$ cat config.mk
export PLATFORM = asap7
export DESIGN_NAME = rst_seq_ctrl
export DESIGN_NICKNAME = d
export VERILOG_FILES = /design/src/rtl/rst_seq_ctrl.sv
export SDC_FILE = /design/constraint.sdc
export NUM_CORES = 1
export LEC_CHECK = 0
export ABC_CLOCK_PERIOD_IN_PS = 350
export BUFFER_PORTS_ARGS = -buffer_cell BUFx4_ASAP7_75t_R
export CAP_MARGIN = 20
export CORE_MARGIN = 1.2
export CORE_UTILIZATION = 40
export CORNER = TC
export DETAILED_ROUTE_END_ITERATION = 6
export HOLD_SLACK_MARGIN = 12.0
export PLACE_DENSITY = 0.65
export SETUP_SLACK_MARGIN = 50.0
export SKIP_CTS_REPAIR_TIMING = 1
export SYNTH_ARGS = -nofsm -noshare
export SYNTH_HDL_FRONTEND = slang
export SYNTH_SLANG_ARGS = --single-unit
$ cat constraint.sdc
# times in ps, capacitances in fF
create_clock -name clk -period 350 [get_ports clk]
set_input_delay 52.5 -clock clk [delete_from_list [all_inputs] [get_ports clk]]
set_output_delay 52.5 -clock clk [all_outputs]
set_load 10 [all_outputs]
$ cat src/rtl/rst_seq_ctrl.sv
// Reset sequencer: holds all domain resets, then releases them in order (bit 0 first) with fixed spacing.
// All outputs registered; any hold condition (rst, ext_rst_n low, sw_rst_req) drops every output on that edge.
module rst_seq_ctrl #(
  parameter int NUM_DOMAINS = 4,
  parameter int HOLD_CYCLES = 8,
  parameter int STAGE_DELAY = 4
) (
  input  logic                             clk,
  input  logic                             rst,
  input  logic                             ext_rst_n,
  input  logic                             sw_rst_req,
  output logic [NUM_DOMAINS-1:0]           rst_n_out,
  output logic [$clog2(NUM_DOMAINS+1)-1:0] rel_cnt,
  output logic                             seq_busy,
  output logic                             seq_done
);

  localparam int CW = $clog2(NUM_DOMAINS + 1);
  localparam int HW = $clog2(HOLD_CYCLES + 1);
  localparam int SW = $clog2(STAGE_DELAY + 1);

  typedef enum logic [1:0] {
    S_HOLD    = 2'd0,
    S_RELEASE = 2'd1,
    S_RUN     = 2'd2
  } state_t;

  state_t                 r_state, w_state_nxt;
  logic [HW-1:0]          r_hold_cnt, w_hold_nxt;
  logic [SW-1:0]          r_stage_cnt, w_stage_nxt;
  logic [CW-1:0]          r_rel_cnt, w_rel_nxt;
  logic [NUM_DOMAINS-1:0] r_rst_n, w_rst_n_nxt;
  logic                   r_done, r_busy;
  logic                   w_hold;
  logic                   w_done_nxt;

  assign w_hold = rst | ~ext_rst_n | sw_rst_req;

  always_comb begin
    w_state_nxt = r_state;
    w_hold_nxt  = r_hold_cnt;
    w_stage_nxt = r_stage_cnt;
    w_rel_nxt   = r_rel_cnt;
    if (w_hold) begin
      w_state_nxt = S_HOLD;
      w_hold_nxt  = '0;
      w_stage_nxt = '0;
      w_rel_nxt   = '0;
    end else begin
      case (r_state)
        S_HOLD: begin
          // Release fires on the clean edge after HOLD_CYCLES clean edges have been counted.
          if (r_hold_cnt == HW'(HOLD_CYCLES)) begin
            w_rel_nxt   = CW'(1);
            w_hold_nxt  = '0;
            w_stage_nxt = '0;
            w_state_nxt = S_RELEASE;
          end else begin
            w_hold_nxt = r_hold_cnt + HW'(1);
          end
        end
        S_RELEASE: begin
          if (r_stage_cnt == SW'(STAGE_DELAY - 1)) begin
            w_rel_nxt   = r_rel_cnt + CW'(1);
            w_stage_nxt = '0;
            if (w_rel_nxt == CW'(NUM_DOMAINS)) begin
              w_state_nxt = S_RUN;
            end
          end else begin
            w_stage_nxt = r_stage_cnt + SW'(1);
          end
        end
        S_RUN: begin
          w_rel_nxt = CW'(NUM_DOMAINS);
        end
        default: begin
          w_state_nxt = S_HOLD;
          w_hold_nxt  = '0;
          w_stage_nxt = '0;
          w_rel_nxt   = '0;
        end
      endcase
    end
  end

  // Outputs are a thermometer of the release count, so ordering holds by construction.
  always_comb begin
    w_rst_n_nxt = '0;
    for (int k = 0; k < NUM_DOMAINS; k++) begin
      w_rst_n_nxt[k] = (int'(w_rel_nxt) > k);
    end
  end

  assign w_done_nxt = (w_state_nxt == S_RUN);

  always_ff @(posedge clk) begin
    if (rst) begin
      r_state     <= S_HOLD;
      r_hold_cnt  <= '0;
      r_stage_cnt <= '0;
      r_rel_cnt   <= '0;
      r_rst_n     <= '0;
      r_done      <= 1'b0;
      r_busy      <= 1'b1;
    end else begin
      r_state     <= w_state_nxt;
      r_hold_cnt  <= w_hold_nxt;
      r_stage_cnt <= w_stage_nxt;
      r_rel_cnt   <= w_rel_nxt;
      r_rst_n     <= w_rst_n_nxt;
      r_done      <= w_done_nxt;
      r_busy      <= ~w_done_nxt;
    end
  end

  assign rst_n_out = r_rst_n;
  assign rel_cnt   = r_rel_cnt;
  assign seq_done  = r_done;
  assign seq_busy  = r_busy;

endmodule

==> results.sh, run 1 <==
export IMPL_power_ir_vdd_worst_v=0.003098
export IMPL_synth_ff_latch_count=16
export IMPL_postSynth_topFlopCell="DFFHQNx1_ASAP7_75t_R"
export IMPL_synth_lib_cells_used_distinct=28
export IMPL_routed_via_density=5.673
export IMPL_starting_utilization_of_the_core_area_pct=42.01
export IMPL_outcome="complete, no violations"
export IMPL_regArea_um2=4.666
export IMPL_synthesis_warnings=1
export IMPL_holdCritStartpoint="rst"
export IMPL_report_final_setup_viol=0
export IMPL_transition_time_at_the_pin_with_the_least_slew_margin_ps=52.64
export IMPL_antenna_cells_inserted=0
export IMPL_globalplace_congestion=0.4463
export IMPL_layout_cells_most_common_list="DFFHQNx1_ASAP7_75t_R (16), INVx1_ASAP7_75t_R (13), BUFx4_ASAP7_75t_R (12), AO21x1_ASAP7_75t_R (9)"
export IMPL_final_hold_viol_count=0
export IMPL_m4RoutedLength_um=12
export IMPL_drt_wirelength_per_cell_um=1.327
export IMPL_syn_mean_instance_area_um2=0.1213
export IMPL_first_global_vias=872
export IMPL_vias=885
export IMPL_cts_buffers_inserted=3
export IMPL_final_common_cell="DFFHQNx1_ASAP7_75t_R"
export IMPL_post_route_drc_count=0
export IMPL_period_needed_ps=272.2
export IMPL_worstReg2RegStart="r_stage_cnt[0]"
export IMPL_wirelength_um=207
export IMPL_syn_inst=103
export IMPL_synth_async_reset_ratio_pct=0
export IMPL_detail_route_antenna_nets=0
export IMPL_floorplan_die_area_um2=63.82
export IMPL_max_cap_violations=0
export IMPL_highest_layer_used_for_signal_routing="M5"
export IMPL_std_cell_rows=20
export IMPL_grt_pass1_wl_um=365
export IMPL_layout_filler_cells=162
export IMPL_detail_route_iter0_violations=28
export IMPL_grt_setup_unrepaired="false"
export IMPL_clockBufferDepth=2
export IMPL_pwr_density_cell_nw_per_um2=5992
export IMPL_numClockSinks=16
export IMPL_grt_overflow=0
export IMPL_number_of_iterations_in_the_first_detailed_routing_pass=3
export IMPL_syn_nets=107
export IMPL_areaGrowthSynthToFinish_pct=19.84
export IMPL_layout_worst_path_cycle_share_pct=77.77
export IMPL_timing_critical_path_from_type="register"
export IMPL_pin_count=13
export IMPL_startpoint="r_state[1]"
export IMPL_area_used_by_multi_input_combinational_logic_um2=6.605
export IMPL_clock_tree_root_cell="BUFx2_ASAP7_75t_R"
export IMPL_synth_seq_area_share_pct=37.34
export IMPL_m3RoutedLength_um=100
export IMPL_netlist_area_um2=12.50
export IMPL_tritoncts_clock_tree="built"
export IMPL_final_net_count=121
export IMPL_fmax_ghz=3.674
export IMPL_worstPathArrival_ps=220
export IMPL_static_leakage_power_nw=15.32
export IMPL_final_layout_size_suffix_gt1_share_pct=37.93
export IMPL_final_max_slew_viol_count=0
export IMPL_report_power_total_mw=0.08973
export IMPL_die_height_um=7.989
export IMPL_end_kind="primary output"
export IMPL_clock_pin_transition_on_the_worst_setup_and_hold_timing_paths_ps=30
export IMPL_ctsHtreeMaxLevel=1
export IMPL_fin_worst_skew_ps=3.866
export IMPL_place_port_buffers=12
export IMPL_finalSetupTns_ps=0
export IMPL_core_area_um2=29.74
export IMPL_clkLatencyLatePin_ps=45
export IMPL_timing_max_slew_rel_slack_pct=83.55
export IMPL_timing_hold_worst_class="primary input to register"
export IMPL_grt_max_degree=19
export IMPL_critPathKind="register to primary output"
export IMPL_crit_required_ps=298
export IMPL_global_route_usage_total_pct=4.410
export IMPL_die_x_um=7.989
export IMPL_timing_critical_path_fanout_max=15
export IMPL_detail_route_wirelength_m2_um=83
export IMPL_dpl_hpwl_um=156.3
[state kept, by name (all words and copies together), names as in the netlist]
register and cells:
seq_busy 1, rel_cnt 3, r_state 2, r_hold_cnt 4, rst_n_out 3, r_stage_cnt 3
[cells by family after synthesis]
group | synth area share (%)
simple gates | 27.54
compound gates | 25.32
buf+inv | 9.802
flops | 37.34
[path summary, 6_finish.rpt]
path | depth (start not counted) | end | slack (ps)
worst min register to register | 1 | r_stage_cnt[1] | 56
worst min-delay path | 3 | r_stage_cnt[0] | 41
worst max-delay path | 3 | seq_done | 78
worst max register to register | 5 | rst_n_out[1] | 117
[per-stage QoR]
stage / setup slack, ps / utilization [%] / std cells / hold WS [ps] / instance area (um2)
after CTS: 75.47 / 50.34 / 156 / 40.29 / 14.97
after floorplan: 112.0 / - / 103 / 54.67 / 12.50
after detailed placement: 121.0 / 49.22 / 152 / 56.91 / 14.64
after global placement: 124.3 / 49.22 / 152 / 55.90 / 14.64
after global routing: 62.75 / 50.34 / 156 / 38.21 / 14.97
final: 77.81 / 50.34 / 156 / 41.47 / 14.97
[area by class of cell]
class                           count  area share (%)
Inverter                           17           5.355
Timing Repair Buffer               14           9.348
Multi-Input combinational cell     65           44.11
Tap cell                           40           7.790
Clock buffer                        4           2.240
Sequential cell                    16           31.16
[worst max-delay path: stages, from the launching register on]
cell and delay [ps]:
DFFHQNx1_ASAP7_75t_R 55, BUFx3_ASAP7_75t_R 34, INVx1_ASAP7_75t_R 34, BUFx4_ASAP7_75t_R 48
[layer usage]
layer  track usage [%]  vias to the layer above
M4               1.375                       12
M5               2.625                        0
M3               8.302                       42
M7                   0                        -
M2               9.297                      461
M6                   0                        0
M1                   -                      370
[report_power, final]
group,switching [mW],internal (mW),total [mW]
Clock,0.0181,0.0141,0.0321
Sequential,0.000277,0.0539,0.0541
Combinational,0.00155,0.00193,0.00349
[cells in the mapped netlist, types with 2 or more instances]
cell type	instances	area, um2
NAND2x1_ASAP7_75t_R	5	0.4374
AND2x2_ASAP7_75t_R	3	0.2624
AO31x2_ASAP7_75t_R	2	0.4666
INVx2_ASAP7_75t_R	4	0.2333
OR3x1_ASAP7_75t_R	4	0.3499
OAI21x1_ASAP7_75t_R	2	0.2333
INVx1_ASAP7_75t_R	13	0.5686
OA21x2_ASAP7_75t_R	6	0.6124
OA211x2_ASAP7_75t_R	3	0.3499
AO21x1_ASAP7_75t_R	9	0.7873
AOI21x1_ASAP7_75t_R	3	0.3499
DFFHQNx1_ASAP7_75t_R	16	4.666
NOR2x1_ASAP7_75t_R	7	0.6124
OR2x2_ASAP7_75t_R	4	0.3499
BUFx2_ASAP7_75t_R	3	0.2187
AND3x1_ASAP7_75t_R	7	0.6124
(Power assumes the default switching activity.)
==> run 2: changes to the inputs <==
--- a/config.mk
+++ b/config.mk
@@ -5,7 +5,7 @@
 export SDC_FILE = /design/constraint.sdc
 export NUM_CORES = 1
 export LEC_CHECK = 0
-export ABC_CLOCK_PERIOD_IN_PS = 350
+export ABC_CLOCK_PERIOD_IN_PS = 250
 export BUFFER_PORTS_ARGS = -buffer_cell BUFx4_ASAP7_75t_R
 export CAP_MARGIN = 20
 export CORE_MARGIN = 1.2
@@ -13,7 +13,7 @@
 export CORNER = TC
 export DETAILED_ROUTE_END_ITERATION = 6
 export HOLD_SLACK_MARGIN = 12.0
-export PLACE_DENSITY = 0.65
+export PLACE_DENSITY = 0.67
 export SETUP_SLACK_MARGIN = 50.0
 export SKIP_CTS_REPAIR_TIMING = 1
 export SYNTH_ARGS = -nofsm -noshare
==> constraint.sdc (replaced) <==
# times in ps, capacitances in fF
create_clock -name clk -period 250 [get_ports clk]
set_input_delay 37.5 -clock clk [delete_from_list [all_inputs] [get_ports clk]]
set_output_delay 37.5 -clock clk [all_outputs]
set_load 10 [all_outputs]
==> run 2 against run 1 <==
- cell count increased by 8.3%
- setup slack worse by 53 ps
- via count increased by 4.5%
- combinational power rose by 52%
- routed wire length increased by 3.4%
- critical endpoint is now rst_n_out[1]
- utilization increased by 5.0 points
- highest routed layer unchanged
- count of clock-buffer cells in the layout did not move
- design area increased by 10%
- sequential cell count is the same
- critical path depth grew 2
- sequential share of layout area is 2.8 points lower
- register-to-register slack worse by 92 ps
==> results.sh, run 2 (synthesis results as in run 1) <==
export IMPL_die_height_um=7.989
export IMPL_numClockSinks=16
export IMPL_timing_critical_path_from_type="register"
export IMPL_grt_setup_unrepaired="true"
export IMPL_power_ir_vdd_worst_v=0.003872
export IMPL_timing_critical_path_fanout_max=4
export IMPL_core_area_um2=29.74
export IMPL_grt_overflow=0
export IMPL_post_layout_nonfiller_instances=169
export IMPL_routed_via_density=5.473
export IMPL_pwr_density_cell_nw_per_um2=7616
export IMPL_place_ws_ps=19.78
export IMPL_timing_max_slew_rel_slack_pct=83.13
export IMPL_post_route_drc_count=0
export IMPL_report_final_setup_viol=0
export IMPL_pin_count=13
export IMPL_final_layout_size_suffix_gt1_share_pct=46.51
export IMPL_largest_reg_flops=4
export IMPL_ctsHtreeMaxLevel=1
export IMPL_tritoncts_clock_tree="built"
export IMPL_gr_busiest_metal="M2"
export IMPL_postLayoutSetupSlackWorst_ps=25.14
export IMPL_areaGrowthSynthToFinish_pct=31.86
export IMPL_clkLatencyLatePin_ps=44
export IMPL_layout_filler_cells=171
export IMPL_first_global_vias=826
export IMPL_global_route_usage_total_pct=3.923
export IMPL_grt_max_degree=18
export IMPL_clock_tree_root_cell="BUFx2_ASAP7_75t_R"
export IMPL_clockBufferDepth=2
export IMPL_period_needed_ps=224.9
export IMPL_detail_route_iter0_violations=7
export IMPL_final_max_slew_viol_count=0
export IMPL_fin_worst_skew_ps=3.402
export IMPL_layout_worst_path_cycle_share_pct=89.94
export IMPL_end_kind="register"
export IMPL_finalSetupTns_ps=0
export IMPL_m2_track_demand_over_resource_in_global_routing_pct=8.430
export IMPL_dpl_hpwl_um=157.2
export IMPL_detail_route_antenna_nets=0
export IMPL_dpl_cell_count=153
export IMPL_floorplan_die_area_um2=63.82
export IMPL_crit_required_ps=284
export IMPL_outcome="complete, no violations"
export IMPL_worstPathArrival_ps=259
export IMPL_die_x_um=7.989
export IMPL_static_leakage_power_nw=19.05
export IMPL_transition_time_at_the_pin_with_the_least_slew_margin_ps=53.99
export IMPL_drt_wirelength_per_cell_um=1.266
export IMPL_globalplace_congestion=0.4751
export IMPL_cts_buffers_inserted=3
export IMPL_report_power_total_mw=0.1255
export IMPL_stdcell_area_um2=16.48
export IMPL_layout_cells_most_common_list="DFFHQNx1_ASAP7_75t_R (16), BUFx3_ASAP7_75t_R (13), INVx1_ASAP7_75t_R (11), AO21x1_ASAP7_75t_R (9)"
export IMPL_clock_pin_transition_on_the_worst_setup_and_hold_timing_paths_ps=30
export IMPL_final_common_cell="DFFHQNx1_ASAP7_75t_R"
export IMPL_std_cell_rows=20
export IMPL_final_hold_viol_count=0
export IMPL_final_net_count=134
export IMPL_m3_usage_pct=8.112
export IMPL_grt_pass1_wl_um=342
export IMPL_grt_util_m4_pct=1.250
export IMPL_place_port_buffers=12
export IMPL_max_cap_violations=0
export IMPL_placed_area_um2=14.84
export IMPL_vias=925
export IMPL_number_of_iterations_in_the_first_detailed_routing_pass=2
export IMPL_wirelength_um=214
export IMPL_fmax_ghz=4.447
export IMPL_starting_utilization_of_the_core_area_pct=42.01
export IMPL_critPathKind="register to register"
export IMPL_timing_hold_worst_class="primary input to register"
export IMPL_antenna_cells_inserted=0
export IMPL_largest_register="r_hold_cnt"
[run 2: cell types whose count changed in the layout (fill, tap and decap cells not counted)]
cell                before  now
NOR2x1_ASAP7_75t_R       7    6
BUFx6f_ASAP7_75t_R       0    4
BUFx4_ASAP7_75t_R       12    7
INVx1_ASAP7_75t_R       13   11
NOR2x2_ASAP7_75t_R       0    1
BUFx3_ASAP7_75t_R        2   13
BUFx4f_ASAP7_75t_R       1    4
INVx3_ASAP7_75t_R        0    2
[run 2: critical path, stage by stage, from the launching register on]
cell,delay (ps)
DFFHQNx1_ASAP7_75t_R,64
OR2x2_ASAP7_75t_R,30
OR5x1_ASAP7_75t_R,52
AO21x1_ASAP7_75t_R,26
AOI21x1_ASAP7_75t_R,19
OR2x2_ASAP7_75t_R,24
[run 2: per-stage QoR]
stage / utilization, % / hold slack [ps]
floorplan: - / 53.97
detailed placement: 49.90 / 57.81
CTS: 51.03 / 26.50
global route: 55.39 / 26.46
global placement: 49.90 / 57.10
finish: 55.39 / 26.82
[run 2: worst paths after layout]
kind                  start        endpoint  slack (ps)  cells after the start
max          r_stage_cnt[1]    rst_n_out[1]          25                      5
min                     rst  r_stage_cnt[0]          27                      3
max reg2reg  r_stage_cnt[1]    rst_n_out[1]          25                      5
min reg2reg  r_stage_cnt[1]  r_stage_cnt[1]          55                      1
[run 2: power breakdown]
group	switching (mW)	leakage, nW	internal, mW
Sequential	0.000354	3.49	0.0754
Combinational	0.00229	15.2	0.00298
Clock	0.0248	0.341	0.0197
Total	0.0274	19.0	0.0980
[run 2: area by class of cell]
cell class              count  area [um2]  area share (%)
clock buffers               4      0.3353           2.035
inverters                  17      0.8602           5.221
multi-input cells          65       6.663           40.44
flip-flops and latches     16       4.666           28.32
well taps                  40       1.166           7.080
repair buffers             27       2.785           16.90
[run 2: routing by layer]
metal / part of all wire, % / wire (um)
M2: 42 / 89
M3: 51 / 109
M4: 6.1 / 13
M5: 0.93 / 2
M6: 0 / 0
M7: 0 / 0
